**config.mk**
```make
export PLATFORM = asap7
export DESIGN_NAME = ext_bus_arb
export DESIGN_NICKNAME = d
export VERILOG_FILES = /design/src/rtl/ext_bus_pkg.sv /design/src/rtl/rr_arb2.sv /design/src/rtl/ext_bus_arb.sv
export SDC_FILE = /design/constraint.sdc
export NUM_CORES = 1
export LEC_CHECK = 0
export BUFFER_PORTS_ARGS = -buffer_cell BUFx2_ASAP7_75t_R
export CORE_UTILIZATION = 45
export CORNER = BC
export CTS_CLUSTER_SIZE = 20
export DETAILED_ROUTE_END_ITERATION = 6
export PLACE_DENSITY = 0.74
export SLEW_MARGIN = 25
export SYNTH_ARGS = -nofsm -noshare
export SYNTH_HDL_FRONTEND = slang
export SYNTH_SLANG_ARGS = --single-unit
```
**constraint.sdc**
```tcl
# times in ps, capacitances in fF
create_clock -name clk -period 1030 [get_ports clk]
set_clock_uncertainty 5 [all_clocks]
set_input_delay 206 -clock clk [delete_from_list [all_inputs] [get_ports clk]]
set_output_delay 206 -clock clk [all_outputs]
set_load 3 [all_outputs]
```
**src/rtl/ext_bus_pkg.sv**
```systemverilog
// Shared types and constants for the external bus arbiter.
package ext_bus_pkg;

  typedef enum logic [1:0] {
    IDLE  = 2'd0,
    BUS_I = 2'd1,
    BUS_D = 2'd2,
    RESP  = 2'd3
  } state_t;

  localparam logic GNT_I = 1'b0;
  localparam logic GNT_D = 1'b1;

  localparam logic [31:0] NOP_INS_DEFAULT = 32'h0000_0013;

endpackage

```
**src/rtl/rr_arb2.sv**
```systemverilog
// Two-requester round-robin arbiter: combinational grant, registered last-grant flag.
module rr_arb2
  import ext_bus_pkg::*;
(
  input  logic clk,
  input  logic rst,
  input  logic req_i,
  input  logic req_d,
  input  logic upd,
  input  logic upd_id,
  output logic gnt_valid_c,
  output logic gnt_id_c
);

  logic last_q;

  always_ff @(posedge clk or posedge rst) begin
    if (rst) begin
      last_q <= GNT_D;
    end else if (upd) begin
      last_q <= upd_id;
    end
  end

  // On a tie the side not served last wins
  always_comb begin
    gnt_valid_c = req_i | req_d;
    gnt_id_c    = GNT_I;
    if (req_i && req_d) begin
      gnt_id_c = (last_q == GNT_D) ? GNT_I : GNT_D;
    end else if (req_d) begin
      gnt_id_c = GNT_D;
    end
  end

endmodule

```
**src/rtl/ext_bus_arb.sv**
```systemverilog
// Arbitrates the external memory bus between fetch and load/store, one transaction at a time.
// Optional bus-ack timeout enabled by defining EXT_BUS_TIMEOUT_EN.
module ext_bus_arb
  import ext_bus_pkg::*;
#(
  parameter int unsigned   AW      = 32,
  parameter int unsigned   DW      = 32,
  parameter logic [DW-1:0] NOP_INS = DW'(NOP_INS_DEFAULT)
`ifdef EXT_BUS_TIMEOUT_EN
  , parameter int unsigned TIMEOUT = 16
`endif
) (
  input  logic          clk,
  input  logic          rst,
  input  logic          if_req,
  input  logic [AW-1:0] if_addr,
  output logic          if_valid,
  output logic [DW-1:0] if_rdata,
  input  logic          d_req,
  input  logic          d_we,
  input  logic [AW-1:0] d_addr,
  input  logic [DW-1:0] d_wdata,
  input  logic [3:0]    d_wstrb,
  output logic          d_ready,
  output logic [DW-1:0] d_rdata,
  output logic          bus_req,
  output logic          bus_we,
  output logic [AW-1:0] bus_addr,
  output logic [DW-1:0] bus_wdata,
  output logic [3:0]    bus_wstrb,
  input  logic          bus_ack,
  input  logic [DW-1:0] bus_rdata,
  output logic          bus_err
);

  state_t          state_q, state_d;
  logic            gnt_q, gnt_d;
  logic            gnt_valid_c, gnt_id_c, upd_c;
  logic            abort_c;
  logic            bus_req_d, bus_we_d;
  logic [AW-1:0]   bus_addr_d;
  logic [DW-1:0]   bus_wdata_d;
  logic [3:0]      bus_wstrb_d;
  logic            if_valid_d, d_ready_d;
  logic [DW-1:0]   if_rdata_d, d_rdata_d;

  rr_arb2 u_arb (
    .clk         (clk),
    .rst         (rst),
    .req_i       (if_req),
    .req_d       (d_req),
    .upd         (upd_c),
    .upd_id      (gnt_q),
    .gnt_valid_c (gnt_valid_c),
    .gnt_id_c    (gnt_id_c)
  );

`ifdef EXT_BUS_TIMEOUT_EN
  localparam int unsigned CNT_W = $clog2(TIMEOUT + 1);

  logic [CNT_W-1:0] tmo_q;
  logic             err_q;

  // Counts bus cycles without ack; abort when the count would reach TIMEOUT
  always_ff @(posedge clk or posedge rst) begin
    if (rst) begin
      tmo_q <= '0;
    end else if (state_q == IDLE) begin
      tmo_q <= '0;
    end else if ((state_q == BUS_I || state_q == BUS_D) && !bus_ack) begin
      tmo_q <= tmo_q + CNT_W'(1);
    end
  end

  assign abort_c = !bus_ack && ((tmo_q + CNT_W'(1)) == CNT_W'(TIMEOUT));

  always_ff @(posedge clk or posedge rst) begin
    if (rst) begin
      err_q <= 1'b0;
    end else begin
      err_q <= (state_q == BUS_I || state_q == BUS_D) && abort_c;
    end
  end

  assign bus_err = err_q;
`else
  assign abort_c = 1'b0;
  assign bus_err = 1'b0;
`endif

  always_comb begin
    state_d     = state_q;
    gnt_d       = gnt_q;
    upd_c       = 1'b0;
    bus_req_d   = bus_req;
    bus_we_d    = bus_we;
    bus_addr_d  = bus_addr;
    bus_wdata_d = bus_wdata;
    bus_wstrb_d = bus_wstrb;
    if_valid_d  = 1'b0;
    d_ready_d   = 1'b0;
    if_rdata_d  = if_rdata;
    d_rdata_d   = d_rdata;
    unique case (state_q)
      IDLE: begin
        if (gnt_valid_c) begin
          gnt_d     = gnt_id_c;
          bus_req_d = 1'b1;
          if (gnt_id_c == GNT_I) begin
            state_d     = BUS_I;
            bus_we_d    = 1'b0;
            bus_addr_d  = if_addr;
            bus_wdata_d = '0;
            bus_wstrb_d = '0;
          end else begin
            state_d     = BUS_D;
            bus_we_d    = d_we;
            bus_addr_d  = d_addr;
            bus_wdata_d = d_wdata;
            bus_wstrb_d = d_wstrb;
          end
        end
      end
      BUS_I, BUS_D: begin
        // Ack takes priority over a simultaneous timeout
        if (bus_ack || abort_c) begin
          bus_req_d = 1'b0;
          state_d   = RESP;
          if (state_q == BUS_I) begin
            if_valid_d = 1'b1;
            if_rdata_d = bus_ack ? bus_rdata : NOP_INS;
          end else begin
            d_ready_d = 1'b1;
            if (!bus_we) begin
              d_rdata_d = bus_ack ? bus_rdata : '0;
            end
          end
        end
      end
      RESP: begin
        upd_c   = 1'b1;
        state_d = IDLE;
      end
      default: state_d = IDLE;
    endcase
  end

  always_ff @(posedge clk or posedge rst) begin
    if (rst) begin
      state_q   <= IDLE;
      gnt_q     <= GNT_D;
      bus_req   <= 1'b0;
      bus_we    <= 1'b0;
      bus_addr  <= '0;
      bus_wdata <= '0;
      bus_wstrb <= '0;
      if_valid  <= 1'b0;
      d_ready   <= 1'b0;
      if_rdata  <= NOP_INS;
      d_rdata   <= '0;
    end else begin
      state_q   <= state_d;
      gnt_q     <= gnt_d;
      bus_req   <= bus_req_d;
      bus_we    <= bus_we_d;
      bus_addr  <= bus_addr_d;
      bus_wdata <= bus_wdata_d;
      bus_wstrb <= bus_wstrb_d;
      if_valid  <= if_valid_d;
      d_ready   <= d_ready_d;
      if_rdata  <= if_rdata_d;
      d_rdata   <= d_rdata_d;
    end
  end

endmodule
```
Word-level counts from Yosys, hierarchy flattened

Cells that the tools add are included.

Output and inout port bits: 137
Bits of input ports: 138
Register bits: 140
Logic and storage cells: 50

Mux-type cells: 21
Reductions and logical operators: 9
Equality and inequality tests: 5
Bitwise logic cells: 3

Operators with widths:

| operator                                             | number |
|---|---|
| 2-to-1 mux 32 bit                                    | 2 |
| 2-to-1 mux 1 bit                                     | 13 |
| 2-to-1 mux 2 bit                                     | 3 |
| one-hot mux 2 bit (3 select lines)                   | 1 |
| AND reduction 3 bit                                  | 2 |
| equality test 2 bit (second input constant)          | 2 |
| 2-to-1 mux 4 bit                                     | 1 |
| != test 2 bit (second input constant)                | 2 |
| AND reduction 2 bit                                  | 2 |
| AND reduction 4 bit                                  | 1 |
| equality test 2 x 1 -> 1 bit (second input constant) | 1 |
| logical NOT 2 bit                                    | 1 |
| inverter 1 bit                                       | 2 |
| one-hot mux 1 bit (2 select lines)                   | 1 |
| nonzero test 2 bit                                   | 1 |
| OR reduction 2 bit                                   | 1 |
| logical AND 1 bit                                    | 1 |
| OR 1 bit                                             | 1 |

Logic depth before layout (Yosys ltp)

Gate-level depths: netlist of run 1.

Depth in word-level cells: 5
Depth in mapped cells: 7
Depth with buffers taken out: 4

Cells and area by module

Synthesis of run 1 repeated with hierarchy kept, for this count alone.

Cells, all modules: 690
Area total of the unflattened synthesis: 96.738 um2

By module, submodules not included:

| module      | area each (um2) | seq. area each (um2) | instances | cells each |
|---|---|---|---|---|
| ext_bus_arb | 95.849          | 52.692               | 1         | 682 |
| rr_arb2     | 0.889           | 0.379                | 1         | 8 |

Worst setup path before layout of run 1

OpenSTA, ideal clock, no wires.

Path kind: input-to-reg
From: input port bus_ack
To: register d_rdata[10]
Data required time: 1010.4 ps
Stages: 6
Library setup time: 14.6 ps
Data arrival time: 301.0 ps
Buffers on the path: 2
Slack: 709.4 ps
Cell sequence: INVx1 OR4x1 BUFx6f BUFx12f NAND2x1 OA21x2

Word-level cells in the longest chain between the ends: 1

Ends and longest elaborated chain:

| item                                 | line               | RTL |
|---|---|---|
| start: declaration                   | ext_bus_arb.sv:31  | `input logic bus_ack,` |
| AND reduction 4 bit (no source line) | --                 |  |
| end signal: assignment               | ext_bus_arb.sv:172 | `d_rdata <= d_rdata_d;` |
| end: declaration                     | ext_bus_arb.sv:25  | `output logic [DW-1:0] d_rdata,` |

No other way between the ends.
A chain may end at the register's enable or synchronous reset.

Worst setup path after layout of run 1

From: input port bus_ack
To: register if_rdata[6]

Word-level cells in the longest chain between the ends: 1

Ends and longest elaborated chain:

| item                                 | line               | RTL |
|---|---|---|
| AND reduction 3 bit (no source line) | --                 |  |
| end signal: assignment               | ext_bus_arb.sv:171 | `if_rdata <= if_rdata_d;` |
| end: declaration                     | ext_bus_arb.sv:18  | `output logic [DW-1:0] if_rdata,` |

No other way between the ends.

==> results of run 1 <==
==> cell type report <==
type | instances | area, um^2
well taps | 106 | 3.09
inverters | 144 | 6.36
multi-input cells | 280 | 29.7
flip-flops and latches | 140 | 53.1
fillers | 1172 | 80.0
repair buffers | 284 | 22.5
clock inverters | 13 | 1.69
clock buffers | 19 | 3.67
tie cells | 141 | 6.17
==> logic make-up after synthesis <==
logic type,count (synthesis),synth area share
compound gates,176,0.218
xor+xnor,1,0.00171
flops,140,0.565
other cells,2,0.000931
simple gates,103,0.0968
buf+inv,186,0.118
==> registers in the layout, summed over array words and instances, names as in the netlist <==
name,cells
state_q,2
gnt_q,1
bus_wdata,32
if_rdata,32
if_valid,1
bus_req,1
bus_addr,32
d_ready,1
bus_we,1
d_rdata,32
u_arb.last_q,1
bus_wstrb,4
==> critical path, delay by kind of cell <==
kind / cells / cell delay (ps)
buffers and inverters: 3 / 88
AND/OR/NAND/NOR: 1 / 58
AO/OA/AOI/OAI: 1 / 29
==> power breakdown <==
part | switching (uW) | total (uW) | internal [uW]
registers | 56.2 | 409 | 353
logic | 287 | 529 | 241
clock network | 93.4 | 202 | 108
==> placed cells by master, fill, tap and decap left out <==
master,instances
INVx3,3
INVx4,3
INVx1,141
CKINVDCx5p33,1
AOI211x1,1
DFFASRHQNx1,140
XOR2x2,1
AO32x1,37
OR2x2,32
OR4x2,1
NAND2x1,65
OR3x2,1
TIELOx1,1
CKINVDCx6p67,1
OAI21x1,2
INVx5,6
BUFx10,17
BUFx2,274
INVx2,2
BUFx4,1
AND2x4,1
NOR2x1,1
BUFx3,3
AOI22x1,32
AOI21x1,33
BUFx12,2
AND3x1,1
BUFx16f,6
OA21x2,68
TIEHIx1,140
AO21x1,3
AND2x2,1
==> worst max-delay path by stage <==
stage	from	to	slack, ps
after floorplan	rst	gnt_q$_DFFE_PP1P_	450
after global placement	bus_ack	d_rdata[5]$_DFFE_PP0P_	618
after detailed placement	bus_ack	d_rdata[30]$_DFFE_PP0P_	614
after CTS	bus_ack	d_rdata[31]$_DFFE_PP0P_	674
after global routing	bus_ack	if_rdata[12]$_DFFE_PP0P_	674
final	bus_ack	if_rdata[6]$_DFFE_PP0P_	676
==> per-layer routing <==
| layer | global-route usage | up-vias | wire (um) |
|---|---|---|---|
| M7 | 0 | - | 0 |
| M6 | 0 | 0 | 0 |
| M5 | 0.0436 | 2 | 159 |
| M4 | 0.0675 | 154 | 362 |
| M3 | 0.163 | 520 | 885 |
| M2 | 0.200 | 3646 | 692 |
| M1 | - | 2593 | - |
==> per-stage QoR <==
stage / utilization / total power [uW] / hold slack (ps) / cell area, um^2
finish: 0.612 / 1140 / 33.5 / 126
global route: 0.612 / 1180 / 34.6 / 126
CTS: 0.606 / 1140 / 33.2 / 125
detailed placement: 0.580 / 937 / 33.4 / 120
global placement: 0.575 / 932 / 33.2 / 119
floorplan: - / 810 / 32.1 / 100
==> results.json, run 1 <==
{
  "ir_drop_v": 0.00238,
  "critical_path.endpoint_type": "register",
  "final-setup-viol-count": 0,
  "drive_above_1_share": 0.415,
  "ys_ff_latch": 140,
  "gp_congestion": 0.549,
  "drt_iter0_drc": 188,
  "syn_avg_cell_area_um2": 0.155,
  "outcome": "completed",
  "ff2ff_path_depth": 5,
  "worstPathArrival_ps": 392,
  "slowest_stage": "INVx2",
  "hp-class": "register to register",
  "hold_path.startpoint": "gnt_q$_DFFE_PP1P_",
  "cts_resized": 0,
  "postCtsHoldBufs": 0,
  "synth_top_area_cell": "DFFASRHQNx1",
  "power.leakage_uw": 0.0596,
  "rrSetupSlack_ps": 765,
  "cts_max_level": 4,
  "viasPerCell": 6.14,
  "ant_nets": 0,
  "crit_path_start_kind": "primary input",
  "synth_most_common_cell": "INVx1",
  "wl_per_cell_um": 1.86,
  "synth_flop_cell": "DFFASRHQNx1",
  "dr.pass1.iters": 4,
  "io_buffers": 273,
  "required_ps": 1068,
  "post-route-min-period_ps": 354,
  "slew_headroom": 0.516,
  "cts_setup_buffers": 0,
  "p_per_area_mw_per_mm2": 9020,
  "grt_overflow": 0,
  "drc": 0,
  "r2r_end": "bus_addr[7]$_DFFE_PP0P_",
  "worst_pin_slew_ps": 155,
  "grtUsageTotal": 0.0946,
  "clockRootBuffer": "BUFx4",
  "fin_ws_ps": 676,
  "ys_seq_area_frac": 0.565,
  "hold_viol_final": 0,
  "crit_chain": "BUFx2, INVx1, OR3x2, INVx2, OA21x2",
  "antenna-diode-count": 0,
  "fmax_mhz": 2820,
  "yosysTopAreaCellShare": 0.565,
  "finalSetupTns_ps": 0,
  "grt_pass1_wl_mm": 3.23,
  "io_pins": 275,
  "initial_utilization": 0.455,
  "ys_async_sr_fraction": 1.00,
  "synthTopCellsByCount": "142 x INVx1, 140 x DFFASRHQNx1, 68 x OA21x2",
  "die-width_um": 16.4,
  "num_rows": 53,
  "die_y_um": 16.4,
  "synthTopCellsByArea": "DFFASRHQNx1 56%, OA21x2 7.4%, INVx1 6.6%, NAND2x1 6.1%, AOI22x1 5.0%",
  "drv_slew": 0,
  "holdPathEnd": "u_arb.last_q$_DFFE_PP1P_",
  "final_cells": 1127,
  "core_area_um2": 206,
  "clkTransAtPathRegs_ps": 12,
  "r2r-start": "state_q[0]$_DFFE_PP0P_",
  "clockBufferDepth": 2,
  "synth_cell_type_count": 26,
  "grt_max_degree": 72,
  "ys.warnings.count": 1,
  "cts_buffers": 17,
  "max_cap_viol_count": 0,
  "syn_inst": 608,
  "dp.cells": 1091,
  "wirelength_mm": 2.10,
  "hpwl_mm": 1.53,
  "cp_max_fo": 33,
  "rsz0062_at_grt": "false",
  "path_class": "primary input to register",
  "cts_tree": "done",
  "clock_sink_count": 140,
  "whs_path_depth": 1,
  "netlist_area_um2": 94.0,
  "period_share": 0.344,
  "grt_pass1_vias": 6543,
  "dp_slack_ps": 614,
  "vias": 6915,
  "clkLatencyLatePin_ps": 60,
  "area_growth_pct": 34.4,
  "crit_path_max_incr_delay_ps": 64,
  "die_area_um2": 271,
  "layout.nets": 1146
}
Note: power is estimated with default switching activity, not from simulation.
==> run 2, diff against run 1 <==
--- a/config.mk
+++ b/config.mk
@@ -5,12 +5,13 @@
 export SDC_FILE = /design/constraint.sdc
 export NUM_CORES = 1
 export LEC_CHECK = 0
+export ABC_AREA = 1
 export BUFFER_PORTS_ARGS = -buffer_cell BUFx2_ASAP7_75t_R
 export CORE_UTILIZATION = 45
 export CORNER = BC
 export CTS_CLUSTER_SIZE = 20
 export DETAILED_ROUTE_END_ITERATION = 6
-export PLACE_DENSITY = 0.74
+export PLACE_DENSITY = 0.75
 export SLEW_MARGIN = 25
 export SYNTH_ARGS = -nofsm -noshare
 export SYNTH_HDL_FRONTEND = slang
==> constraint.sdc (replaced) <==
# times in ps, capacitances in fF
create_clock -name clk -period 320 [get_ports clk]
set_clock_uncertainty 5 [all_clocks]
set_input_delay 64 -clock clk [delete_from_list [all_inputs] [get_ports clk]]
set_output_delay 64 -clock clk [all_outputs]
set_load 3 [all_outputs]
==> results.json, run 2 <==
{
  "outcome": "completed",
  "path_class": "register to register",
  "synthTopCellsByArea": "DFFASRHQNx1 49%, OAI21x1 11%, INVx1 8.6%, AOI21x1 7.2%, NAND2x1 6.0%",
  "yosysTopAreaCellShare": 0.495,
  "hpwl_mm": 1.77,
  "area_growth_pct": 31.1,
  "core_area_um2": 233,
  "drt_iter0_drc": 105,
  "wirelength_mm": 2.30,
  "postCtsHoldBufs": 0,
  "clockBufferDepth": 2,
  "cts_tree": "done",
  "worst_pin_slew_ps": 142,
  "clkLatencyLatePin_ps": 62,
  "worstPathArrival_ps": 297,
  "ant_nets": 0,
  "required_ps": 369,
  "cts_buffers": 17,
  "seq_power_share": 0.327,
  "clock_sink_count": 140,
  "grtUsageTotal": 0.0943,
  "power.leakage_uw": 0.0624,
  "wl_m2_um": 840,
  "grt_overflow": 0,
  "whs_path_depth": 3,
  "final_cell_mix": "273 x BUFx2, 210 x INVx1, 140 x DFFASRHQNx1, 140 x TIEHIx1, 105 x OAI21x1",
  "grt_pass1_vias": 7473,
  "layout.nets": 1323,
  "hp-class": "primary input to register",
  "gp_congestion": 0.553,
  "dr_wl_m3_um": 992,
  "syn_inst": 783,
  "drc": 0,
  "cts_max_level": 4,
  "netlist_area_um2": 107,
  "die-width_um": 17.4,
  "top_layer": "M5",
  "final_cells": 1310,
  "vias": 7721,
  "period_share": 0.776,
  "syn_avg_cell_area_um2": 0.137,
  "cts_setup_buffers": 0,
  "initial_utilization": 0.461,
  "ys_seq_area_frac": 0.495,
  "crit_path_start_kind": "register",
  "antenna-diode-count": 0,
  "synth_most_common_cell": "INVx1",
  "r2r_end": "bus_wdata[16]$_DFFE_PP0P_",
  "synth_flop_cell": "DFFASRHQNx1",
  "power.switching_uw": 1730,
  "dr.pass1.iters": 4,
  "io_pins": 275,
  "cp_max_fo": 28,
  "power_frac_clock": 0.171,
  "p_int_uw": 2190,
  "hold_path.startpoint": "d_wdata[15]",
  "drive_above_1_share": 0.301,
  "wl_per_cell_um": 1.76,
  "synthTopCellsByCount": "212 x INVx1, 140 x DFFASRHQNx1, 105 x OAI21x1",
  "die_area_um2": 304,
  "ff2ff_path_depth": 5,
  "synth_top_area_cell": "DFFASRHQNx1",
  "p_sw_frac": 0.441,
  "hold_viol_final": 0,
  "drv_slew": 0,
  "finalSetupTns_ps": 0,
  "clockRootBuffer": "BUFx4",
  "viasPerCell": 5.89,
  "rrSetupSlack_ps": 72,
  "cts_resized": 0,
  "synth_cell_type_count": 20,
  "r2r-start": "state_q[0]$_DFFE_PP0P_",
  "holdPathEnd": "bus_wdata[15]$_DFFE_PP0P_",
  "ys_ff_latch": 140,
  "max_cap_viol_count": 0,
  "num_rows": 56,
  "die_y_um": 17.4,
  "fmax_mhz": 4030,
  "final_common_cell": "BUFx2",
  "ys_async_sr_fraction": 1.00,
  "wl_m4_um": 339,
  "p_per_area_mw_per_mm2": 27900,
  "final-setup-viol-count": 0,
  "grt_pass1_wl_mm": 3.70,
  "grt_max_degree": 53,
  "ir_drop_v": 0.00785,
  "slew_headroom": 0.556,
  "rsz0062_at_grt": "false",
  "post-route-min-period_ps": 248,
  "clkTransAtPathRegs_ps": 15,
  "critical_path.endpoint_type": "register",
  "dp.cells": 1278,
  "io_buffers": 273,
  "pwr-share-comb": 0.502,
  "ys.warnings.count": 1
}
run 2: changes by cell type after synthesis, moves of 33 or more:
cell / delta
OAI21x1: +103
INVx1: +70
OA21x2: -68
NOR2x1: +67
AO32x1: -37
AOI21x1: +33
run 2: per-layer routing:
metal / vias to the layer above / GRT usage
M1: 2969 / -
M2: 4051 / 0.214
M3: 565 / 0.164
M4: 136 / 0.0584
M5: 0 / 0.0348
M6: 0 / 0
M7: - / 0
run 2: critical path: stages (launching register included):
cell and delay [ps]:
DFFASRHQNx1 64, NAND2x2 21, NOR2x2 33, NAND2x2 39, BUFx3 43, OAI21x1 13
run 2: power by group through the flow:
stage                     combinational, uW  clock (uW)  sequential, uW
final                                  1970         669            1280
after global routing                   2080         697            1300
after CTS                              1990         675            1280
after detailed placement               1980           0            1300
after global placement                 1970           0            1290
after floorplan                        1490           0            1280
run 2: logic make-up after synthesis:
family                 share of synthesized area
buffers and inverters                      0.121
AO/OA/AOI/OAI                              0.188
AND/OR/NAND/NOR                            0.196
flip-flops                                 0.495
other                                   0.000815
run 2: cell type report:
cell class	count	area, um^2
inverters	215	9.49
well taps	112	3.27
repair buffers	287	21.5
flip-flops and latches	140	53.1
tie cells	141	6.17
multi-input cells	383	41.3
clock inverters	13	2.08
fillers	1265	92.0
clock buffers	19	3.83
run 2: through the flow:
stage | area, um^2 | util | hold WS (ps) | setup slack, ps | power (uW)
after floorplan | 113 | - | 33.0 | 64.0 | 2770
after global placement | 135 | 0.579 | 34.0 | 79.4 | 3260
after detailed placement | 135 | 0.579 | 34.4 | 76.7 | 3280
after CTS | 141 | 0.604 | 4.40 | 69.5 | 3950
after global routing | 141 | 0.604 | 2.70 | 63.5 | 4070
final | 141 | 0.604 | 4.77 | 71.8 | 3920
run 2: worst max-delay path by stage:
| stage | depth (start not counted) | endpoint | start |
|---|---|---|---|
| after CTS | 2 | bus_we | bus_we$_DFFE_PP0P_ |
| final | 5 | bus_wdata[16]$_DFFE_PP0P_ | state_q[0]$_DFFE_PP0P_ |
| after floorplan | 1 | gnt_q$_DFFE_PP1P_ | rst |
| after global routing | 2 | bus_we | bus_we$_DFFE_PP0P_ |
| after detailed placement | 6 | bus_wdata[10]$_DFFE_PP0P_ | if_req |
| after global placement | 6 | bus_wdata[3]$_DFFE_PP0P_ | if_req |
==> run 3, diff against run 2 <==
==> constraint.sdc (replaced) <==
# times in ps, capacitances in fF
create_clock -name clk -period 210 [get_ports clk]
set_clock_uncertainty 5 [all_clocks]
set_input_delay 42 -clock clk [delete_from_list [all_inputs] [get_ports clk]]
set_output_delay 42 -clock clk [all_outputs]
set_load 3 [all_outputs]
==> results.json, run 3 (synthesis results as in run 2) <==
{
  "outcome": "completed",
  "cts_buffers": 17,
  "drive_above_1_share": 0.410,
  "io_buffers": 273,
  "antenna-diode-count": 0,
  "max_cap_viol_count": 0,
  "post-route-min-period_ps": 197,
  "die-width_um": 17.4,
  "final_cell_area_um2": 157,
  "area_growth_pct": 45.9,
  "seq_power_share": 0.312,
  "gp_congestion": 0.545,
  "cts_max_level": 4,
  "ff2ff_path_depth": 7,
  "grt_pass1_vias": 8714,
  "cp_max_fo": 26,
  "path_class": "register to register",
  "endpoint": "bus_addr[8]$_DFFE_PP0P_",
  "clock_sink_count": 140,
  "p_per_area_mw_per_mm2": 39900,
  "ir_drop_v": 0.0142,
  "io_pins": 275,
  "p_sw_frac": 0.435,
  "grt_overflow": 0,
  "num_rows": 56,
  "die_area_um2": 304,
  "ant_nets": 0,
  "clockRootBuffer": "BUFx4",
  "wirelength_mm": 2.58,
  "final_common_cell": "BUFx2",
  "rrSetupSlack_ps": 13,
  "cts_tree": "done",
  "required_ps": 253,
  "period_share": 0.939,
  "vias": 8833,
  "final_cell_mix": "472 x BUFx2, 210 x INVx1, 140 x DFFASRHQNx1, 140 x TIEHIx1, 105 x OAI21x1",
  "hold_viol_final": 0,
  "r2r_end": "bus_addr[8]$_DFFE_PP0P_",
  "grtUsageTotal": 0.104,
  "hp-class": "primary input to register",
  "initial_utilization": 0.461,
  "crit_path_start_kind": "register",
  "finalSetupTns_ps": 0,
  "grt_max_degree": 44,
  "power.switching_uw": 2720,
  "core_area_um2": 233,
  "r2r-start": "state_q[1]$_DFFE_PP0P_",
  "fmax_mhz": 5070,
  "placed_cell_area_um2": 137,
  "die_y_um": 17.4,
  "drt_iter0_drc": 159,
  "power.leakage_uw": 0.0732,
  "clockBufferDepth": 2,
  "drc": 0,
  "pwr-share-comb": 0.535,
  "worst_pin_slew_ps": 121,
  "wl_per_cell_um": 1.69,
  "layout.nets": 1544,
  "viasPerCell": 5.77,
  "power_frac_clock": 0.153,
  "worstPathArrival_ps": 240,
  "slew_headroom": 0.623,
  "clkLatencyLatePin_ps": 61,
  "clkTransAtPathRegs_ps": 13,
  "hpwl_mm": 1.80,
  "drv_slew": 0,
  "dr.pass1.iters": 4,
  "final-setup-viol-count": 0,
  "grt_pass1_wl_mm": 4.14,
  "startpoint": "state_q[1]$_DFFE_PP0P_",
  "rsz0062_at_grt": "false",
  "p_int_uw": 3540,
  "critical_path.endpoint_type": "register"
}
## run 3: cell types whose count changed in the layout (fill, tap and decap cells not counted), sizes merged
cell	delta
CKINVDC	-3
BUF	+221
INV	+2
## run 3: metrics by stage
stage	hold WS, ps	std cells	util	setup WS, ps	total power [uW]
5_1_grt	0.217	1530	0.673	4.87	6470
2_1_floorplan	33.0	922	-	24.8	4220
3_3_place_gp	34.0	1295	0.587	27.4	5020
3_5_place_dp	34.3	1295	0.587	24.0	5040
6_report	2.00	1530	0.673	12.7	6250
4_1_cts	0.0384	1512	0.667	2.59	6220
## run 3: worst min path at each step
stage | from | endpoint | slack, ps | depth (start not counted)
3_5_place_dp | if_rdata[25]$_DFFE_PP0P_ | if_rdata[25]$_DFFE_PP0P_ | 34 | 1
3_3_place_gp | if_rdata[27]$_DFFE_PP0P_ | if_rdata[27]$_DFFE_PP0P_ | 34 | 1
4_1_cts | bus_rdata[15] | if_rdata[15]$_DFFE_PP0P_ | 0.04 | 4
5_1_grt | bus_rdata[28] | if_rdata[28]$_DFFE_PP0P_ | 0.2 | 4
6_report | bus_rdata[14] | if_rdata[14]$_DFFE_PP0P_ | 2 | 4
2_1_floorplan | if_rdata[0]$_DFFE_PP1P_ | if_rdata[0]$_DFFE_PP1P_ | 33 | 1
## run 3: power by group through the flow
stage	registers (uW)	logic [uW]	clock network, uW
after floorplan	1950	2270	0
after global placement	1970	3050	0
final	1950	3340	957
after global routing	1980	3500	995
after detailed placement	1970	3070	0
after CTS	1950	3310	964
## run 3: routing by layer
layer,global-route usage,wire [um]
M7,0,0
M6,0,0
M5,0.0340,114
M4,0.0566,355
M3,0.205,1250
M2,0.219,864
## run 3: area by class of cell
class	instances	area (um^2)
fillers	1155	76.1
flip-flops and latches	140	53.1
multi-input cells	383	41.3
repair buffers	508	38.4
inverters	215	9.51
tie cells	141	6.17
clock buffers	19	3.62
well taps	112	3.27
clock inverters	12	1.28
## run 3: critical path, cell delays in order (launching register included)
cell and delay, ps:
DFFASRHQNx1 57, NAND2x2 20, NOR2x2 19, INVx2 13
BUFx6f 25, NAND2x1 13, OAI21x1 8, BUFx2 15
## run 3: what timing repair did
action / 4_1_cts / 5_1_grt
hold endpoints to repair: 156 / 12
hold buffers: 186 / 12
resized for setup: 1 / 0
setup buffers: 0 / 6
gates cloned: 0 / 0
setup endpoints to repair: 1 / 1
